This run uses the ASAP7 PDK with modified .lib files. The gates' delay, capacitance and power values were changed, so the results differ from those of the original ASAP7. The other PDK files (.lef, .gds, wire RC) are unchanged.

==> src/rtl/time_set_pkg.sv <==
// -----------------------------------------------------------------------------
// time_set_pkg
// Shared definitions for the time-set controller:
//   - state_t          : controller state enumeration
//   - SEL_*            : field / write-target codes (shared by selout and field)
//   - *_MAX_DEF        : default largest legal hour/minute/second values
//   - BTN_*            : bit positions of the buttons in the packed button bus
//   - next_field()     : field rotation hour -> min -> sec -> hour
//   - step_value()     : wrap-around increment/decrement of one field
//   - clamp_value()    : limit a preloaded value to its legal maximum
// -----------------------------------------------------------------------------
package time_set_pkg;

   typedef enum logic [2:0] {
      ST_IDLE = 3'd0,
      ST_LOAD = 3'd1,
      ST_EDIT = 3'd2,
      ST_WR_H = 3'd3,
      ST_WR_M = 3'd4,
      ST_WR_S = 3'd5
   } state_t;

   localparam logic [1:0] SEL_SEC  = 2'b00;
   localparam logic [1:0] SEL_MIN  = 2'b01;
   localparam logic [1:0] SEL_HOUR = 2'b10;

   localparam int HOUR_MAX_DEF = 23;
   localparam int MIN_MAX_DEF  = 59;
   localparam int SEC_MAX_DEF  = 59;

   localparam int BTN_NEXT   = 0;
   localparam int BTN_INC    = 1;
   localparam int BTN_DEC    = 2;
   localparam int BTN_SUBMIT = 3;
   localparam int NUM_BTN    = 4;

   // Edit order is hour first, then minute, then second, then back to hour.
   function automatic logic [1:0] next_field(input logic [1:0] f);
      logic [1:0] r;
      case (f)
         SEL_HOUR: r = SEL_MIN;
         SEL_MIN:  r = SEL_SEC;
         default:  r = SEL_HOUR;
      endcase
      return r;
   endfunction

   // Simultaneous inc and dec cancel out, leaving the value untouched.
   function automatic logic [6:0] step_value(input logic [6:0] v,
                                             input logic [6:0] vmax,
                                             input logic       inc,
                                             input logic       dec);
      logic [6:0] r;
      r = v;
      if (inc && !dec) begin
         r = (v >= vmax) ? 7'd0 : v + 7'd1;
      end else if (dec && !inc) begin
         r = (v == 7'd0) ? vmax : v - 7'd1;
      end
      return r;
   endfunction

   function automatic logic [6:0] clamp_value(input logic [6:0] v,
                                              input logic [6:0] vmax);
      return (v > vmax) ? vmax : v;
   endfunction

endpackage

==> src/rtl/rise_detect.sv <==
// -----------------------------------------------------------------------------
// rise_detect
// One-bit registered rising-edge detector.
//   clk    in  : clock, rising edge
//   rst_n  in  : synchronous active-low reset, clears the history register
//   en     in  : history only advances while high; rise is suppressed while low
//   d      in  : synchronous level to watch
//   rise   out : d & ~previous(d), combinational from d and the history
// Because the history freezes while en is low, a rising edge that arrives
// during a disabled interval is still reported once enable returns.
// -----------------------------------------------------------------------------
module rise_detect (
   input  logic clk,
   input  logic rst_n,
   input  logic en,
   input  logic d,
   output logic rise
);

   logic r_prev;

   always_ff @(posedge clk) begin
      if (!rst_n) begin
         r_prev <= 1'b0;
      end else if (en) begin
         r_prev <= d;
      end
   end

   assign rise = en & d & ~r_prev;

endmodule

==> src/rtl/time_set_ctrl.sv <==
// -----------------------------------------------------------------------------
// time_set_ctrl
// Lets a user edit hour/minute/second with next/inc/dec buttons and then
// writes the edited time to the time counter as three single-cycle strobes
// (hour, minute, second on consecutive cycles).
// Parameters:
//   HOUR_MAX, MIN_MAX, SEC_MAX : largest legal value of each field
// Ports:
//   clk        in  : clock, rising edge
//   rst_n      in  : synchronous active-low reset (wins over En)
//   En         in  : block enable; everything holds while low
//   set_mode   in  : level, high requests / keeps time-set mode
//   btn_next   in  : rising edge selects the next field
//   btn_inc    in  : rising edge increments the selected field
//   btn_dec    in  : rising edge decrements the selected field
//   submit     in  : rising edge starts the write sequence
//   cur_hour/cur_min/cur_sec in [6:0] : running time, preloaded on entry
//   wr_en      out : one-cycle write strobe
//   selout     out [1:0] : write target 00 sec, 01 min, 10 hour
//   Dout       out [6:0] : write data, zero when wr_en is low
//   editing    out : high in LOAD and EDIT
//   field      out [1:0] : field currently under edit
// -----------------------------------------------------------------------------
module time_set_ctrl
   import time_set_pkg::*;
#(
   parameter int HOUR_MAX = HOUR_MAX_DEF,
   parameter int MIN_MAX  = MIN_MAX_DEF,
   parameter int SEC_MAX  = SEC_MAX_DEF
) (
   input  logic       clk,
   input  logic       rst_n,
   input  logic       En,
   input  logic       set_mode,
   input  logic       btn_next,
   input  logic       btn_inc,
   input  logic       btn_dec,
   input  logic       submit,
   input  logic [6:0] cur_hour,
   input  logic [6:0] cur_min,
   input  logic [6:0] cur_sec,
   output logic       wr_en,
   output logic [1:0] selout,
   output logic [6:0] Dout,
   output logic       editing,
   output logic [1:0] field
);

   localparam logic [6:0] HOUR_MAX_V = 7'(HOUR_MAX);
   localparam logic [6:0] MIN_MAX_V  = 7'(MIN_MAX);
   localparam logic [6:0] SEC_MAX_V  = 7'(SEC_MAX);

   // ------------------------------------------------------------------
   // Button edge detection, one detector per button
   // ------------------------------------------------------------------
   logic [NUM_BTN-1:0] w_btn;
   logic [NUM_BTN-1:0] w_rise;

   assign w_btn[BTN_NEXT]   = btn_next;
   assign w_btn[BTN_INC]    = btn_inc;
   assign w_btn[BTN_DEC]    = btn_dec;
   assign w_btn[BTN_SUBMIT] = submit;

   genvar gi;
   generate
      for (gi = 0; gi < NUM_BTN; gi++) begin : g_btn
         rise_detect u_rise (
            .clk  (clk),
            .rst_n(rst_n),
            .en   (En),
            .d    (w_btn[gi]),
            .rise (w_rise[gi])
         );
      end
   endgenerate

   logic w_next_rise;
   logic w_inc_rise;
   logic w_dec_rise;
   logic w_submit_rise;

   assign w_next_rise   = w_rise[BTN_NEXT];
   assign w_inc_rise    = w_rise[BTN_INC];
   assign w_dec_rise    = w_rise[BTN_DEC];
   assign w_submit_rise = w_rise[BTN_SUBMIT];

   // ------------------------------------------------------------------
   // State and edit registers
   // ------------------------------------------------------------------
   state_t     r_state;
   state_t     w_state_next;
   logic [1:0] r_field;
   logic [1:0] w_field_next;
   logic [6:0] r_hour;
   logic [6:0] w_hour_next;
   logic [6:0] r_min;
   logic [6:0] w_min_next;
   logic [6:0] r_sec;
   logic [6:0] w_sec_next;

   always_ff @(posedge clk) begin
      if (!rst_n) begin
         r_state <= ST_IDLE;
         r_field <= SEL_HOUR;
         r_hour  <= 7'd0;
         r_min   <= 7'd0;
         r_sec   <= 7'd0;
      end else if (En) begin
         r_state <= w_state_next;
         r_field <= w_field_next;
         r_hour  <= w_hour_next;
         r_min   <= w_min_next;
         r_sec   <= w_sec_next;
      end
   end

   // ------------------------------------------------------------------
   // Next-state logic
   // ------------------------------------------------------------------
   always_comb begin
      w_state_next = r_state;
      w_field_next = r_field;
      w_hour_next  = r_hour;
      w_min_next   = r_min;
      w_sec_next   = r_sec;

      case (r_state)
         ST_IDLE: begin
            if (set_mode) begin
               w_state_next = ST_LOAD;
            end
         end

         ST_LOAD: begin
            w_hour_next  = clamp_value(cur_hour, HOUR_MAX_V);
            w_min_next   = clamp_value(cur_min, MIN_MAX_V);
            w_sec_next   = clamp_value(cur_sec, SEC_MAX_V);
            w_field_next = SEL_HOUR;
            w_state_next = ST_EDIT;
         end

         ST_EDIT: begin
            // Priority: abort, then submit, then field select, then inc/dec.
            if (!set_mode) begin
               w_state_next = ST_IDLE;
            end else if (w_submit_rise) begin
               w_state_next = ST_WR_H;
            end else if (w_next_rise) begin
               w_field_next = next_field(r_field);
            end else begin
               case (r_field)
                  SEL_HOUR: w_hour_next = step_value(r_hour, HOUR_MAX_V,
                                                     w_inc_rise, w_dec_rise);
                  SEL_MIN:  w_min_next  = step_value(r_min, MIN_MAX_V,
                                                     w_inc_rise, w_dec_rise);
                  default:  w_sec_next  = step_value(r_sec, SEC_MAX_V,
                                                     w_inc_rise, w_dec_rise);
               endcase
            end
         end

         // The write sequence ignores set_mode and buttons until it completes.
         ST_WR_H: w_state_next = ST_WR_M;
         ST_WR_M: w_state_next = ST_WR_S;
         ST_WR_S: w_state_next = ST_IDLE;

         default: w_state_next = ST_IDLE;
      endcase
   end

   // ------------------------------------------------------------------
   // Outputs, decoded from the registered state so they hold with En low
   // ------------------------------------------------------------------
   always_comb begin
      wr_en   = 1'b0;
      selout  = SEL_SEC;
      Dout    = 7'd0;
      editing = 1'b0;
      field   = r_field;

      case (r_state)
         ST_LOAD, ST_EDIT: begin
            editing = 1'b1;
         end
         ST_WR_H: begin
            wr_en  = 1'b1;
            selout = SEL_HOUR;
            Dout   = r_hour;
         end
         ST_WR_M: begin
            wr_en  = 1'b1;
            selout = SEL_MIN;
            Dout   = r_min;
         end
         ST_WR_S: begin
            wr_en  = 1'b1;
            selout = SEL_SEC;
            Dout   = r_sec;
         end
         default: begin
            wr_en = 1'b0;
         end
      endcase
   end

endmodule

==> config.mk <==
export PLATFORM = asap7
export DESIGN_NAME = time_set_ctrl
export DESIGN_NICKNAME = d
export VERILOG_FILES = /design/src/rtl/time_set_pkg.sv /design/src/rtl/rise_detect.sv /design/src/rtl/time_set_ctrl.sv
export SDC_FILE = /design/constraint.sdc
export NUM_CORES = 1
export LEC_CHECK = 0
export BUFFER_PORTS_ARGS = -buffer_cell BUFx2_ASAP7_75t_R
export CAP_MARGIN = 20
export CELL_PAD_IN_SITES_DETAIL_PLACEMENT = 1
export CELL_PAD_IN_SITES_GLOBAL_PLACEMENT = 1
export CORE_ASPECT_RATIO = 1.4
export CORE_MARGIN = 1
export CORE_UTILIZATION = 49
export CORNER = WC
export DETAILED_ROUTE_END_ITERATION = 8
export PLACE_DENSITY = 0.86
export SYNTH_ARGS = -nofsm -noshare
export SYNTH_HDL_FRONTEND = slang
export SYNTH_SLANG_ARGS = --single-unit
export WC_NLDM_LIB_FILES = /design/modified/asap7sc7p5t_AO_RVT_SS_nldm_211120.lib /design/modified/asap7sc7p5t_INVBUF_RVT_SS_nldm_220122.lib /design/modified/asap7sc7p5t_OA_RVT_SS_nldm_211120.lib /design/modified/asap7sc7p5t_SIMPLE_RVT_SS_nldm_211120.lib /design/modified/asap7sc7p5t_SEQ_RVT_SS_nldm_220123.lib
==> constraint.sdc <==
# times in ps, capacitances in fF
create_clock -name clk -period 1090 [get_ports clk]
set_input_delay 163.5 -clock clk [delete_from_list [all_inputs] [get_ports clk]]
set_output_delay 163.5 -clock clk [all_outputs]
set_load 3 [all_outputs]
==> asap7_excerpts/config.mk <==
# Excerpt of asap7/config.mk
# A value set with ?= is a default, which the design's own settings replace.
export DONT_USE_CELLS          = *x1p*_ASAP7* *xp*_ASAP7*
export DONT_USE_CELLS          += SDF* ICG*
export PLACE_DENSITY ?= 0.60
export MIN_ROUTING_LAYER       ?= M2
export MIN_CLK_ROUTING_LAYER   ?= M4
export MAX_ROUTING_LAYER       ?= M7
==> asap7_excerpts/tech.lef <==
# Excerpt of asap7/lef/asap7_tech_1x_201209.lef
LAYER M1
  TYPE ROUTING ;
  DIRECTION VERTICAL ;
  PITCH 0.036 ;
  WIDTH 0.018 ;
END M1
LAYER M2
  TYPE ROUTING ;
  DIRECTION HORIZONTAL ;
  WIDTH 0.018 ;
  PITCH 0.045 0.036 ;
END M2
LAYER M3
  TYPE ROUTING ;
  DIRECTION VERTICAL ;
  PITCH 0.036 ;
  WIDTH 0.018 ;
END M3
LAYER M4
  TYPE ROUTING ;
  DIRECTION HORIZONTAL ;
  PITCH 0.048 ;
  WIDTH 0.024 ;
END M4
LAYER M5
  TYPE ROUTING ;
  DIRECTION VERTICAL ;
  PITCH 0.048 ;
  WIDTH 0.024 ;
END M5
LAYER M6
  TYPE ROUTING ;
  DIRECTION HORIZONTAL ;
  PITCH 0.064 ;
  WIDTH 0.032 ;
END M6
LAYER M7
  TYPE ROUTING ;
  DIRECTION VERTICAL ;
  PITCH 0.064 ;
  WIDTH 0.032 ;
  TYPE ROUTING ;
  DIRECTION VERTICAL ;
END M7
# Excerpt of asap7/lef/asap7sc7p5t_28_R_1x_220121a.lef
SITE asap7sc7p5t
  CLASS CORE ;
  SIZE 0.054 BY 0.270 ;
END asap7sc7p5t
==> asap7_excerpts/setRC.tcl <==
# Excerpt of asap7/setRC.tcl
# Resistance in kohm and capacitance in fF, per um of wire. Final timing uses extracted values instead.
set_layer_rc -layer M2 -resistance 4.62311E-02 -capacitance 1.84542E-01
set_layer_rc -layer M3 -resistance 3.63251E-02 -capacitance 1.53955E-01
set_layer_rc -layer M4 -resistance 2.03083E-02 -capacitance 1.89434E-01
set_layer_rc -layer M5 -resistance 1.93005E-02 -capacitance 1.71593E-01
set_layer_rc -layer M6 -resistance 1.18619E-02 -capacitance 1.76146E-01
set_layer_rc -layer M7 -resistance 1.25311E-02 -capacitance 1.47030E-01
set_wire_rc -signal -resistance 3.23151E-02 -capacitance 1.73323E-01
set_wire_rc -clock -resistance 5.13971E-02 -capacitance 1.44549E-01
==> asap7_excerpts/modified/cells.lib <==
/* modified .lib (not the original values) */
/* Excerpt of the modified library that the flow read. It holds, for a selection of cell families,
   the type with the most instances after synthesis (run 1). It also covers part of the worst setup
   path after synthesis (run 1). Delay tables are given for some arcs of that path, cut to the rows
   and columns near its slews and loads. Of an arc's conditions, only those that set its delay on
   the path are kept. Further tables are examples, with their first few index points only. Units and
   nominal conditions, the same in each file, are given once. Other cells, attributes and tables are
   omitted. */
/* /design/modified/asap7sc7p5t_AO_RVT_SS_nldm_211120.lib (modified) */
library (asap7sc7p5t_AO_RVT_SS_nldm_211120) {
  delay_model : table_lookup;
  capacitive_load_unit (1,ff);
  leakage_power_unit : "1pW";
  time_unit : "1ps";
  voltage_unit : "1V";
  nom_voltage : 0.63;
  lu_table_template (delay_template_7x7_x1) {
    variable_1 : input_net_transition;
    variable_2 : total_output_net_capacitance;
  }
  cell (AO32x1_ASAP7_75t_R) {
    area : 0.11664;
    leakage_power () {
      value : 2916.84;
    }
    pin (Y) {
      direction : output;
      function : "(A1 * A2 * A3) + (B1 * B2)";
      max_capacitance : 46.08;
    }
    pin (A1) {
      direction : input;
      capacitance : 0.452969;
    }
    pin (A2) {
      direction : input;
      capacitance : 0.371368;
    }
    pin (A3) {
      direction : input;
      capacitance : 0.418219;
    }
    pin (B1) {
      direction : input;
      capacitance : 0.40293;
    }
    pin (B2) {
      direction : input;
      capacitance : 0.361901;
    }
  }
  cell (AOI221x1_ASAP7_75t_R) {
    area : 0.20412;
    pin (Y) {
      direction : output;
      function : "(!A1 * !B1 * !C) + (!A1 * !B2 * !C) + (!A2 * !B1 * !C) + (!A2 * !B2 * !C)";
      max_capacitance : 46.08;
      timing () {
        related_pin : "A1";
        timing_sense : negative_unate;
        timing_type : combinational;
        when : "(A2 * B1 * !B2 * !C)";
        cell_rise (delay_template_7x7_x1) {
          index_1 ("10, 20");
          index_2 ("5.76, 11.52, 23.04");
          values ( \
            "70.9299, 126.009, 236.01", \
            "73.3328, 128.452, 238.446" \
          );
        }
      }
    }
    pin (A1) {
      direction : input;
      capacitance : 0.796257;
    }
    pin (A2) {
      direction : input;
      capacitance : 0.752456;
    }
    pin (B1) {
      direction : input;
      capacitance : 0.79747;
    }
    pin (B2) {
      direction : input;
      capacitance : 0.758766;
    }
    pin (C) {
      direction : input;
      capacitance : 0.792122;
    }
  }
}
/* /design/modified/asap7sc7p5t_INVBUF_RVT_SS_nldm_220122.lib (modified) */
library (asap7sc7p5t_INVBUF_RVT_SS_nldm_211120) {
  lu_table_template (delay_template_7x7_x1) {
    variable_1 : input_net_transition;
    variable_2 : total_output_net_capacitance;
  }
  power_lut_template (power_template_7x7_x1) {
    variable_1 : input_transition_time;
    variable_2 : total_output_net_capacitance;
  }
  cell (BUFx2_ASAP7_75t_R) {
    area : 0.0729;
    leakage_power () {
      value : 3356.9;
    }
    pin (Y) {
      direction : output;
      function : "A";
      max_capacitance : 92.16;
      internal_power () {
        related_pin : "A";
        rise_power (power_template_7x7_x1) {
          index_1 ("5, 10");
          index_2 ("1.44, 2.88, 5.76");
          values ( \
            "0.0903764, 0.0944929, 0.0977143", \
            "0.0891271, 0.0931055, 0.0963613" \
          );
        }
      }
    }
    pin (A) {
      direction : input;
      capacitance : 0.39507;
    }
  }
  cell (BUFx3_ASAP7_75t_R) {
    area : 0.08748;
    pin (Y) {
      direction : output;
      function : "A";
      max_capacitance : 92.16;
      timing () {
        related_pin : "A";
        timing_sense : positive_unate;
        timing_type : combinational;
        cell_rise (delay_template_7x7_x1) {
          index_1 ("10, 20");
          index_2 ("1.44, 2.88");
          values ( \
            "17.7724, 20.6292", \
            "20.6288, 23.4666" \
          );
        }
        cell_fall (delay_template_7x7_x1) {
          index_1 ("5, 10, 20");
          index_2 ("2.88, 5.76");
          values ( \
            "21.423, 25.7272", \
            "22.6621, 26.9487", \
            "25.442, 29.7391" \
          );
        }
      }
    }
    pin (A) {
      direction : input;
      capacitance : 0.458411;
    }
  }
  cell (INVx1_ASAP7_75t_R) {
    area : 0.04374;
    leakage_power () {
      value : 1888.11;
    }
    pin (Y) {
      direction : output;
      function : "!A";
      max_capacitance : 46.08;
      timing () {
        related_pin : "A";
        timing_sense : negative_unate;
        timing_type : combinational;
        cell_rise (delay_template_7x7_x1) {
          index_1 ("5, 10, 20");
          index_2 ("0.72, 1.44");
          values ( \
            "8.34627, 12.2836", \
            "9.83262, 13.7971", \
            "12.7764, 16.8242" \
          );
        }
      }
    }
    pin (A) {
      direction : input;
      capacitance : 0.457225;
    }
  }
}
/* /design/modified/asap7sc7p5t_OA_RVT_SS_nldm_211120.lib (modified) */
library (asap7sc7p5t_OA_RVT_SS_nldm_211120) {
  lu_table_template (delay_template_7x7_x1) {
    variable_1 : input_net_transition;
    variable_2 : total_output_net_capacitance;
  }
  power_lut_template (power_template_7x7_x1) {
    variable_1 : input_transition_time;
    variable_2 : total_output_net_capacitance;
  }
  cell (OA211x2_ASAP7_75t_R) {
    area : 0.11664;
    leakage_power () {
      value : 4444.55;
    }
    pin (Y) {
      direction : output;
      function : "(A1 * B * C) + (A2 * B * C)";
      max_capacitance : 92.16;
      timing () {
        related_pin : "A1";
        timing_sense : positive_unate;
        timing_type : combinational;
        cell_rise (delay_template_7x7_x1) {
          index_1 ("5, 10");
          index_2 ("1.44, 2.88");
          values ( \
            "39.3473, 46.1327", \
            "40.7903, 47.5591" \
          );
        }
      }
      internal_power () {
        related_pin : "C";
        when : "(!A1 * A2 * B)";
        rise_power (power_template_7x7_x1) {
          index_1 ("5, 10");
          index_2 ("1.44, 2.88");
          values ( \
            "0.135552, 0.139104", \
            "0.134914, 0.138477" \
          );
        }
      }
    }
    pin (A1) {
      direction : input;
      capacitance : 0.420842;
    }
    pin (A2) {
      direction : input;
      capacitance : 0.447705;
    }
    pin (B) {
      direction : input;
      capacitance : 0.339396;
    }
    pin (C) {
      direction : input;
      capacitance : 0.348895;
    }
  }
}
/* /design/modified/asap7sc7p5t_SIMPLE_RVT_SS_nldm_211120.lib (modified) */
library (asap7sc7p5t_SIMPLE_RVT_SS_nldm_211120) {
  lu_table_template (delay_template_7x7_x1) {
    variable_1 : input_net_transition;
    variable_2 : total_output_net_capacitance;
  }
  cell (AND3x1_ASAP7_75t_R) {
    area : 0.08748;
    leakage_power () {
      value : 2201.39;
    }
    pin (Y) {
      direction : output;
      function : "(A * B * C)";
      max_capacitance : 46.08;
    }
    pin (A) {
      direction : input;
      capacitance : 0.641942;
    }
    pin (B) {
      direction : input;
      capacitance : 0.598026;
    }
    pin (C) {
      direction : input;
      capacitance : 0.597101;
    }
  }
  cell (AND4x1_ASAP7_75t_R) {
    area : 0.10206;
    pin (Y) {
      direction : output;
      function : "(A * B * C * D)";
      max_capacitance : 46.08;
      timing () {
        related_pin : "C";
        timing_sense : positive_unate;
        timing_type : combinational;
        cell_rise (delay_template_7x7_x1) {
          index_1 ("80, 160");
          index_2 ("0.72, 1.44");
          values ( \
            "50.357, 56.288", \
            "59.807, 65.9648" \
          );
        }
      }
    }
    pin (A) {
      direction : input;
      capacitance : 0.647081;
    }
    pin (B) {
      direction : input;
      capacitance : 0.597801;
    }
    pin (C) {
      direction : input;
      capacitance : 0.593552;
    }
    pin (D) {
      direction : input;
      capacitance : 0.615983;
    }
  }
  cell (NAND2x1_ASAP7_75t_R) {
    area : 0.08748;
    leakage_power () {
      value : 1427.86;
    }
    pin (Y) {
      direction : output;
      function : "(!A) + (!B)";
      max_capacitance : 46.08;
      timing () {
        related_pin : "A";
        timing_sense : negative_unate;
        timing_type : combinational;
        cell_rise (delay_template_7x7_x1) {
          index_1 ("5, 10");
          index_2 ("0.72, 1.44, 2.88");
          values ( \
            "9.51061, 12.5263, 18.4306", \
            "10.5553, 13.5968, 19.5257" \
          );
        }
      }
    }
    pin (A) {
      direction : input;
      capacitance : 1.05438;
    }
    pin (B) {
      direction : input;
      capacitance : 1.05387;
    }
  }
  cell (NOR2x1_ASAP7_75t_R) {
    area : 0.08748;
    leakage_power () {
      value : 2380.45;
    }
    pin (Y) {
      direction : output;
      function : "(!A * !B)";
      max_capacitance : 46.08;
      timing () {
        related_pin : "A";
        timing_sense : negative_unate;
        timing_type : combinational;
        cell_rise (delay_template_7x7_x1) {
          index_1 ("5, 10, 20");
          index_2 ("0.72, 1.44, 2.88");
          values ( \
            "11.0163, 14.6899, 21.9569", \
            "12.3057, 16.0065, 23.3033", \
            "14.5377, 18.2662, 25.6075" \
          );
        }
      }
    }
    pin (A) {
      direction : input;
      capacitance : 0.977813;
    }
    pin (B) {
      direction : input;
      capacitance : 0.99388;
    }
  }
  cell (OR3x1_ASAP7_75t_R) {
    area : 0.08748;
    leakage_power () {
      value : 2139.1;
    }
    pin (Y) {
      direction : output;
      function : "(A) + (B) + (C)";
      max_capacitance : 46.08;
    }
    pin (A) {
      direction : input;
      capacitance : 0.472294;
    }
    pin (B) {
      direction : input;
      capacitance : 0.439377;
    }
    pin (C) {
      direction : input;
      capacitance : 0.439825;
    }
  }
  cell (OR5x1_ASAP7_75t_R) {
    area : 0.11664;
    pin (Y) {
      direction : output;
      function : "(A) + (B) + (C) + (D) + (E)";
      max_capacitance : 46.08;
      timing () {
        related_pin : "D";
        timing_sense : positive_unate;
        timing_type : combinational;
        cell_fall (delay_template_7x7_x1) {
          index_1 ("5, 10, 20");
          index_2 ("0.72, 1.44");
          values ( \
            "56.3323, 62.0716", \
            "57.243, 62.9833", \
            "58.8233, 64.5623" \
          );
        }
      }
    }
    pin (A) {
      direction : input;
      capacitance : 0.41543;
    }
    pin (B) {
      direction : input;
      capacitance : 0.373876;
    }
    pin (C) {
      direction : input;
      capacitance : 0.372547;
    }
    pin (D) {
      direction : input;
      capacitance : 0.373648;
    }
    pin (E) {
      direction : input;
      capacitance : 0.405636;
    }
  }
  cell (XNOR2x2_ASAP7_75t_R) {
    area : 0.16038;
    leakage_power () {
      value : 4362.35;
    }
    pin (Y) {
      direction : output;
      function : "(A * B) + (!A * !B)";
      max_capacitance : 92.16;
      timing () {
        related_pin : "A";
        timing_sense : positive_unate;
        timing_type : combinational;
        when : "B";
        cell_rise (delay_template_7x7_x1) {
          index_1 ("5, 10, 20");
          index_2 ("1.44, 2.88");
          values ( \
            "25.7807, 30.5386", \
            "26.8506, 31.6102", \
            "28.9594, 33.7102" \
          );
        }
      }
    }
    pin (A) {
      direction : input;
      capacitance : 1.07361;
    }
    pin (B) {
      direction : input;
      capacitance : 1.02196;
    }
  }
}
/* /design/modified/asap7sc7p5t_SEQ_RVT_SS_nldm_220123.lib (modified) */
library (asap7sc7p5t_SEQ_RVT_SS_nldm_220123) {
  lu_table_template (delay_template_7x7) {
    variable_1 : input_net_transition;
    variable_2 : total_output_net_capacitance;
  }
  power_lut_template (passive_power_template_7x1) {
    variable_1 : input_transition_time;
  }
  cell (DFFHQNx1_ASAP7_75t_R) {
    area : 0.2916;
    leakage_power () {
      value : 8846.55;
    }
    pin (QN) {
      direction : output;
      function : "IQN";
      max_capacitance : 46.08;
      timing () {
        related_pin : "CLK";
        timing_sense : non_unate;
        timing_type : rising_edge;
        cell_rise (delay_template_7x7) {
          index_1 ("5, 10, 20");
          index_2 ("0.72, 1.44");
          values ( \
            "65.4488, 72.708", \
            "67.1655, 74.4197", \
            "70.6617, 77.9112" \
          );
        }
      }
    }
    pin (CLK) {
      direction : input;
      capacitance : 0.348378;
      internal_power () {
        when : "(!D * !QN)";
        fall_power (passive_power_template_7x1) {
          index_1 ("5, 10");
          values ( \
            "0.401659, 0.399787" \
          );
        }
      }
    }
    pin (D) {
      direction : input;
      capacitance : 0.409286;
    }
    ff (IQN,IQNN) {
      clocked_on : "CLK";
      next_state : "!D";
    }
  }
}
Results with the modified .lib:
======== The excerpt's cells in the synthesized netlist (run 1) ========
instances and area
  cell type                      count  area (µm²)
  BUFx2                          45     3.280
  DFFHQNx1                       30     8.748
  INVx1                          30     1.312
  OR3x1                          22     1.925
  OA211x2                        20     2.333
  AND3x1                         20     1.750
  NAND2x1                        20     1.750
  AND4x1                         17     1.735
  AO32x1                         11     1.283
  BUFx3                          11     0.962
  NOR2x1                         11     0.962
  AOI221x1                       5      1.021
  XNOR2x2                        5      0.802
  OR5x1                          5      0.583
  types not in the excerpt (26)  111    13.530
  all cells                      363    41.976

======== Worst setup path after synthesis (run 1), arc by arc ========
OpenSTA, ideal clock, no wires.
launch
  path kind ............................... input port to flip-flop
  input arrival ........................... 163.5 ps
arcs
  cell type  arc      edge in and out  input slew (ps)  load capacitance (fF)  cell delay (ps)
  AND2x2     A to Y   fall to fall     0.0              0.96                   23.6
  OR5x1      D to Y   fall to fall     11.9             0.46                   55.5
  BUFx3      A to Y   fall to fall     18.8             4.15                   27.0
  AOI221x1   A1 to Y  fall to rise     16.2             5.77                   72.5
  AND4x1     C to Y   rise to rise     135.8            0.40                   54.3
  AO32x1     B1 to Y  rise to rise     18.9             0.46                   35.5
  BUFx3      A to Y   rise to rise     18.3             0.41                   18.1
at the end point
  data arrival time ....................... 450.0 ps
  required time ........................... 1064.8 ps
  setup slack ............................. 614.7 ps

Results with the modified .lib:
==> results of run 1 <==
==> cell usage after synthesis, types with 2 or more instances <==
cell,number
AND3x1,20
XOR2x2,5
OA211x2,20
BUFx3,11
OR5x1,5
AND4x1,17
AO21x1,9
OAI21x1,10
INVx1,30
OAI22x1,7
AO22x1,5
AND2x2,11
AOI22x1,2
OA22x2,3
BUFx2,45
NOR3x1,2
NAND2x1,20
NAND3x1,2
AO32x1,11
OA21x2,18
AOI221x1,5
AOI21x1,3
INVx3,2
AOI211x1,2
DFFHQNx1,30
XNOR2x2,5
AO221x1,9
OR3x1,22
OR4x1,9
NOR2x1,11
BUFx6f,3
==> registers in the layout, indices dropped and copies added, names as in the netlist <==
| signal | cells |
|---|---|
| r_state | 3 |
| field | 2 |
| r_min | 7 |
| r_hour | 7 |
| r_sec | 7 |
| g_btn.u_rise.r_prev | 4 |
==> final timing paths <==
path	end	slack, ps
worst min-delay path	r_hour[5]	115
worst min register to register	r_hour[5]	115
worst max-delay path	editing	496
worst max register to register	r_hour[0]	535
==> stage by stage <==
stage	utilization, %	hold slack [ps]	instance area (um^2)
2_1_floorplan	-	99.3	42.0
4_1_cts	51.3	114	43.1
6_report	51.3	115	43.1
3_3_place_gp	50.4	114	42.3
3_5_place_dp	50.4	113	42.3
5_1_grt	51.3	119	43.1
==> layer usage <==
metal / wire length (um) / share of wire [%]
M6: 0 / 0
M2: 325 / 35
M5: 34 / 3.6
M3: 495 / 53
M7: 0 / 0
M4: 85 / 9.0
==> worst register-to-register path, delay by kind of cell (launching register included) <==
family                 cells  stage delay [ps]
buffers and inverters      1               62
and+or+nand+nor            2              235
DFF                        1              138
AOI/OAI and AO/OA          2              115
==> where the power goes <==
group / internal (mW) / switching (mW) / total, mW
clock network: 0.00571 / 0.00773 / 0.0135
registers: 0.0246 / 0.00283 / 0.0276
logic: 0.00798 / 0.00948 / 0.0183
==> final cells by class <==
type | count | area (um^2)
multi-input combinational | 240 | 26.7
inverter | 32 | 1.46
sequential | 30 | 8.75
tap | 80 | 2.33
clock buffer | 7 | 0.700
fill | 621 | 40.9
timing repair buffer | 42 | 3.08
clock inverter | 1 | 0.0583
==> cells by family after synthesis <==
kind of cell	synth area share [%]
XOR/XNOR	3.82
flip-flops	20.8
buffers and inverters	15.5
AO/OA/AOI/OAI	31.5
AND/OR/NAND/NOR	28.3
==> flow_summary.yaml, run 1 <==
route:
  postRouteAntennaNets: 0
  drt_iter0_markers: 80
  routed_wl_um: 941
  via_per_inst: 7.79
  firstDrtPassIters: 4
  wl_per_cell_um: 2.18
  drc: 0
  vias: 3366
timing:
  fin_ws_ps: 496
  hold_viol: 0
  setup_tns_ps: 0
  fmax_mhz: 1680
  slew_headroom_pct: 35.6
  finalClockSkew_ps: 3.07
  worst_pin_slew_ps: 206
  setup_viol: 0
  period_share_pct: 54.5
  rsz0062_at_grt: "false"
  final.min_clock_period_ps: 594
  final-max-slew-violation-count: 0
floorplan:
  fp.dieH_um: 13.0
  io_pins: 42
  initial_utilization_pct: 50.0
  row_count: 40
  die-area_um2: 127
  core_area_um2: 84.0
  die_w_um: 9.82
clock_tree:
  max-clock-path-buffers: 2
  postCtsSetupBuffers: 0
  cts_resized: 0
  hold_buffers: 0
  cts_root_buffer: "BUFx4"
  htree_levels: 2
  clkTransAtPathRegs_ps: 21
  cts_made_buffers: 5
  clock-sinks: 30
  insertion_delay_ps: 57
  cts_tree: "done"
setup_path:
  max_stage_delay_ps: 138
  crit_family: "simple AND/OR/NAND/NOR gates"
  r2r-start: "r_state[0]"
  crit_start: "r_state[0]"
  cp_max_fo: 22
  arrival_ps: 430
  critPathRequiredTime_ps: 927
  critPathKind: "reg -> out"
  r2r_cells: 5
  critPathSlowestCell: "DFFHQNx1"
  crit_cells: 4
  crit_buf_inv: 2
  path_cells: "INVx1 > OR3x1 > NAND2x1 > BUFx2"
  cp-end-kind: "output port"
  start_kind: "flop"
finish:
  final_cells: 432
  final_common_cell: "BUFx2"
  area_delta_synth_final_pct: 2.64
  drive_above_1_share_pct: 34.1
  final_cell_mix: "BUFx2, INVx1, DFFHQNx1"
  diodes: 0
  nNetsFinal: 380
synthesis:
  yosys.area.top_type: "DFFHQNx1"
  synth_area_leaders: "DFFHQNx1, BUFx2, OA211x2"
  syn-cell-area_um2: 42.0
  synth-main-ff-cell: "DFFHQNx1"
  synth_top_area_share_pct: 20.8
  synth_fp_nets: 392
  ys_types: 40
  synth_warnings: 1
  syn_avg_cell_area_um2: 0.116
  ys_ff_latch: 30
  async_reset_ff_share_pct: 0
  synth_cells: 363
  ys_seq_area_share_pct: 20.8
power_and_ir_drop:
  p_per_area_mw_per_mm2: 1380
  vdd_ir_drop_max_mv: 0.411
  leakage_nw: 1050
  p_total_mw: 0.0593
hold_path:
  hp-class: "reg -> reg"
  min_from: "r_hour[5]"
  whs_path_depth: 2
placement:
  place_ws_ps: 536
  place_inst: 424
  place.gp.congestion: 0.538
  dpl.hpwl_um: 687
  io_buffers: 41
grt:
  grt_pass1_vias: 3253
  grt_pass1_wl_mm: 1.50
  grt_use_total_pct: 9.05
  m4_usage_pct: 2.59
  grt_max_degree: 40
  overflow: 0
  use_m2_pct: 17.9
  busiest_layer: "M3"
  m3_usage_pct: 20.2
run:
  max_cap_viol_count: 0
status:
  status: "complete, no violations"
No activity file was read; power rests on OpenSTA's default activity.
==> run 2: changes to the inputs <==
--- a/config.mk
+++ b/config.mk
@@ -11,10 +11,10 @@
 export CELL_PAD_IN_SITES_GLOBAL_PLACEMENT = 1
 export CORE_ASPECT_RATIO = 1.4
 export CORE_MARGIN = 1
-export CORE_UTILIZATION = 49
+export CORE_UTILIZATION = 46
 export CORNER = WC
 export DETAILED_ROUTE_END_ITERATION = 8
-export PLACE_DENSITY = 0.86
+export PLACE_DENSITY = 0.82
 export SYNTH_ARGS = -nofsm -noshare
 export SYNTH_HDL_FRONTEND = slang
 export SYNTH_SLANG_ARGS = --single-unit
==> constraint.sdc (replaced) <==
# times in ps, capacitances in fF
create_clock -name clk -period 560 [get_ports clk]
set_input_delay 84 -clock clk [delete_from_list [all_inputs] [get_ports clk]]
set_output_delay 84 -clock clk [all_outputs]
set_load 3 [all_outputs]
Results with the modified .lib:
==> run 2 against run 1 <==
Effect of this change:
- global-route usage down 0.11 points
- die area is 5.3% higher
- critical endpoint is now Dout[3]
- via count is 0.62% lower
- worst setup slack got worse by 410 ps
- critical path depth grew 1
- non-clock buffer count increased by 5
- critical path type unchanged
- largest cell class unchanged
- core utilization is 2.4 points lower
==> flow_summary.yaml, run 2 (same netlist as run 1, synthesis figures left out) <==
hold_path:
  hp-class: "in -> reg"
clock_tree:
  max-clock-path-buffers: 2
  hold_buffers: 0
  cts_root_buffer: "BUFx4"
  cts_resized: 0
  clkTransAtPathRegs_ps: 20
  cts_made_buffers: 5
  htree_levels: 2
  postCtsSetupBuffers: 0
  insertion_delay_ps: 58
  cts_tree: "done"
  clock-sinks: 30
timing:
  final.min_clock_period_ps: 470
  final-max-slew-violation-count: 0
  slew_headroom_pct: 48.7
  worst_pin_slew_ps: 164
  finalClockSkew_ps: 4.41
  setup_viol: 0
  period_share_pct: 83.9
  hold_viol: 0
  fmax_mhz: 2130
  setup_tns_ps: 0
  rsz0062_at_grt: "false"
grt:
  grt_use_total_pct: 8.94
  overflow: 0
  grt_pass1_wl_mm: 1.54
  grt_pass1_vias: 3297
  grt_max_degree: 40
finish:
  diodes: 0
  final_common_cell: "BUFx2"
  final_cell_mix: "BUFx2, INVx1, DFFHQNx1"
  drive_above_1_share_pct: 35.0
  nNetsFinal: 385
  reg.largest.list: "r_hour x7, r_min x7, r_sec x7"
  area_delta_synth_final_pct: 3.68
  final_cell_area_um2: 43.5
floorplan:
  row_count: 41
  fp.dieH_um: 13.3
  die_w_um: 10.1
  die-area_um2: 134
  io_pins: 42
  initial_utilization_pct: 47.1
  core_area_um2: 89.1
setup_path:
  cp_max_fo: 8
  critPathSlowestCell: "DFFHQNx1"
  start_kind: "flop"
  crit_family: "buffers and inverters"
  crit_top_cell: "INVx1"
  cp-end-kind: "output port"
  max_stage_delay_ps: 107
  path_cells: "INVx1 > OR3x1 > INVx1 > AO22x1 > BUFx2"
  critPathRequiredTime_ps: 476
  crit_buf_inv: 3
  critPathKind: "reg -> out"
  arrival_ps: 386
route:
  postRouteAntennaNets: 0
  firstDrtPassIters: 4
  via_per_inst: 7.62
  drc: 0
  vias: 3345
  wl_per_cell_um: 2.18
  routed_wl_um: 957
  drt_iter0_markers: 60
status:
  status: "complete, no violations"
power_and_ir_drop:
  leakage_nw: 1060
  vdd_ir_drop_max_mv: 0.701
  p_per_area_mw_per_mm2: 2620
placement:
  dpl.hpwl_um: 723
  dpl_cell_area_um2: 42.8
  io_buffers: 41
  place.gp.congestion: 0.594
run:
  max_cap_viol_count: 0
-- run 2: cell type report --
type / count / area (um^2)
multi-input cells: 240 / 26.7
repair buffers: 47 / 3.51
flip-flops and latches: 30 / 8.75
inverters: 32 / 1.46
clock buffers: 5 / 0.510
well taps: 82 / 2.39
clock inverters: 3 / 0.190
fillers: 640 / 45.5
-- run 2: through the flow --
| step | setup WS, ps | utilization [%] | cells | hold WS (ps) | power [mW] |
|---|---|---|---|---|---|
| global route | 70.0 | 48.9 | 439 | 72.7 | 0.118 |
| finish | 90.4 | 48.9 | 439 | 75.8 | 0.114 |
| CTS | 91.3 | 48.9 | 439 | 75.1 | 0.114 |
| global placement | 107 | 48.1 | 431 | 111 | 0.0894 |
| detailed placement | 101 | 48.1 | 431 | 112 | 0.0899 |
| floorplan | 164 | - | 363 | 99.3 | 0.0862 |
-- run 2: path summary, 6_finish.rpt --
check	cells past startpoint	to	slack, ps	from
max	5	Dout[3]	90	r_state[0]
min	2	g_btn[3].u_rise.r_prev	76	submit
max reg2reg	4	r_hour[1]	113	r_state[2]
min reg2reg	2	r_min[5]	115	r_min[5]
-- run 2: worst register-to-register path, delay by kind of cell, from the launching register on --
| family | cells | stage delay (ps) |
|---|---|---|
| AND/OR/NAND/NOR | 2 | 155 |
| flip-flops | 1 | 113 |
| AO/OA/AOI/OAI | 2 | 160 |
-- run 2: power breakdown --
part / switching [mW] / total, mW / internal [mW] / leakage (nW)
registers: 0.00496 / 0.0530 / 0.0478 / 223
logic: 0.0191 / 0.0358 / 0.0158 / 821
clock network: 0.0160 / 0.0252 / 0.00917 / 21.3
total: 0.0400 / 0.114 / 0.0728 / 1060
-- run 2: per-layer routing --
| metal | vias to the layer above | GRT usage (%) | routed length [um] | part of all wire [%] |
|---|---|---|---|---|
| M1 | 1299 | - | - | - |
| M3 | 153 | 19.9 | 518 | 54 |
| M2 | 1856 | 17.6 | 331 | 35 |
| M6 | 0 | 0 | 0 | 0 |
| M5 | 0 | 3.17 | 38 | 4.0 |
| M7 | - | 0 | 0 | 0 |
| M4 | 37 | 2.46 | 69 | 7.2 |
==> run 3: changes to the inputs <==
==> constraint.sdc (replaced) <==
# times in ps, capacitances in fF
create_clock -name clk -period 440 [get_ports clk]
set_input_delay 66 -clock clk [delete_from_list [all_inputs] [get_ports clk]]
set_output_delay 66 -clock clk [all_outputs]
set_load 3 [all_outputs]
Results with the modified .lib:
==> run 3 against run 2 <==
Effect of this change:
- clock skew is 1.9 ps lower
- first-iteration DRC count up 63%
- global-route usage grew 0.27 points
- via count up 2.8%
- wire length increased by 2.9%
- sequential share of layout area shrank 0.54 points
- critical path type unchanged
- critical endpoint is now Dout[5]
- largest cell class unchanged
==> flow_summary.yaml, run 3 (same netlist as run 1, synthesis figures left out) <==
power_and_ir_drop:
  leakage_nw: 1120
  p_per_area_mw_per_mm2: 3320
  p_total_mw: 0.149
  vdd_ir_drop_max_mv: 0.982
placement:
  place.gp.congestion: 0.614
  place_ws_ps: 40.4
  io_buffers: 41
  dpl.hpwl_um: 745
finish:
  final_core_util_pct: 50.2
  final_cell_mix: "BUFx2, DFFHQNx1, INVx1"
  diodes: 0
  drive_above_1_share_pct: 37.6
  area_delta_synth_final_pct: 6.56
  final_common_cell: "BUFx2"
  reg.largest.list: "r_hour x7, r_min x7, r_sec x7"
  nNetsFinal: 398
timing:
  fmax_mhz: 2370
  setup_tns_ps: 0
  rsz0062_at_grt: "false"
  fin_ws_ps: 18.2
  period_share_pct: 95.9
  finalClockSkew_ps: 2.47
  slew_headroom_pct: 50.9
  worst_pin_slew_ps: 157
  final-max-slew-violation-count: 0
  whs_ps: 57.9
  setup_viol: 0
  final.min_clock_period_ps: 422
  hold_viol: 0
route:
  routed_wl_um: 985
  wl_per_cell_um: 2.18
  drt_iter0_markers: 98
  via_per_inst: 7.61
  vias: 3439
  firstDrtPassIters: 4
  postRouteAntennaNets: 0
  drc: 0
grt:
  grt_use_total_pct: 9.21
  grt_max_degree: 40
  grt_pass1_wl_mm: 1.60
  grt_pass1_vias: 3355
  overflow: 0
floorplan:
  core_area_um2: 89.1
  die_w_um: 10.1
  row_count: 41
  die-area_um2: 134
  fp.dieH_um: 13.3
  initial_utilization_pct: 47.1
  io_pins: 42
hold_path:
  hp-class: "in -> reg"
run:
  max_cap_viol_count: 0
setup_path:
  cp_max_fo: 8
  cp-end-kind: "output port"
  critPathKind: "reg -> out"
  critPathRequiredTime_ps: 374
  arrival_ps: 356
  start_kind: "flop"
clock_tree:
  hold_buffers: 0
  cts_resized: 0
  cts_made_buffers: 5
  cts_root_buffer: "BUFx4"
  htree_levels: 2
  max-clock-path-buffers: 2
  cts_tree: "done"
  clock-sinks: 30
  postCtsSetupBuffers: 0
  insertion_delay_ps: 57
  clkTransAtPathRegs_ps: 21
status:
  status: "complete, no violations"
run 3: changes by cell type in the layout (fill, tap and decap cells not counted), sizes merged:
cell  delta
BUF     +15
INV      -2
run 3: worst paths after layout:
| check | start | to | slack [ps] | depth (start not counted) |
|---|---|---|---|---|
| max | r_state[0] | Dout[5] | 18 | 5 |
| min | submit | g_btn[3].u_rise.r_prev | 58 | 2 |
| max reg2reg | g_btn[3].u_rise.r_prev | r_hour[4] | 40 | 5 |
| min reg2reg | r_hour[3] | r_hour[3] | 106 | 2 |
run 3: stage by stage:
stage                     instance area (um^2)  instances
final                                     44.7        452
after global routing                      44.7        452
after CTS                                 44.7        452
after detailed placement                  44.0        444
after global placement                    44.0        444
after floorplan                           42.0        363
run 3: per-layer routing:
metal / vias to the layer above / track usage, % / wire (um)
M7: - / 0 / 0
M4: 33 / 2.03 / 72
M5: 0 / 2.92 / 33
M1: 1325 / - / -
M6: 0 / 0 / 0
M3: 163 / 20.2 / 523
M2: 1918 / 19.2 / 354
run 3: layout make-up:
cell class	count	area, um^2
fillers	666	44.3
multi-input cells	240	26.7
flip-flops and latches	30	8.75
repair buffers	60	4.65
well taps	82	2.39
inverters	32	1.47
clock buffers	7	0.700
clock inverters	1	0.0583
run 3: worst max-delay path, stage by stage (launching register included):
cell,delay (ps)
DFFHQNx1,102
INVx2,34
OR3x1,56
INVx1,32
AO22x1,45
BUFx2,28
run 3: where the power goes:
part           internal (mW)  switching, mW  total (mW)
sequential            0.0608        0.00487      0.0659
combinational         0.0212         0.0264      0.0485
clock                 0.0142         0.0200      0.0341
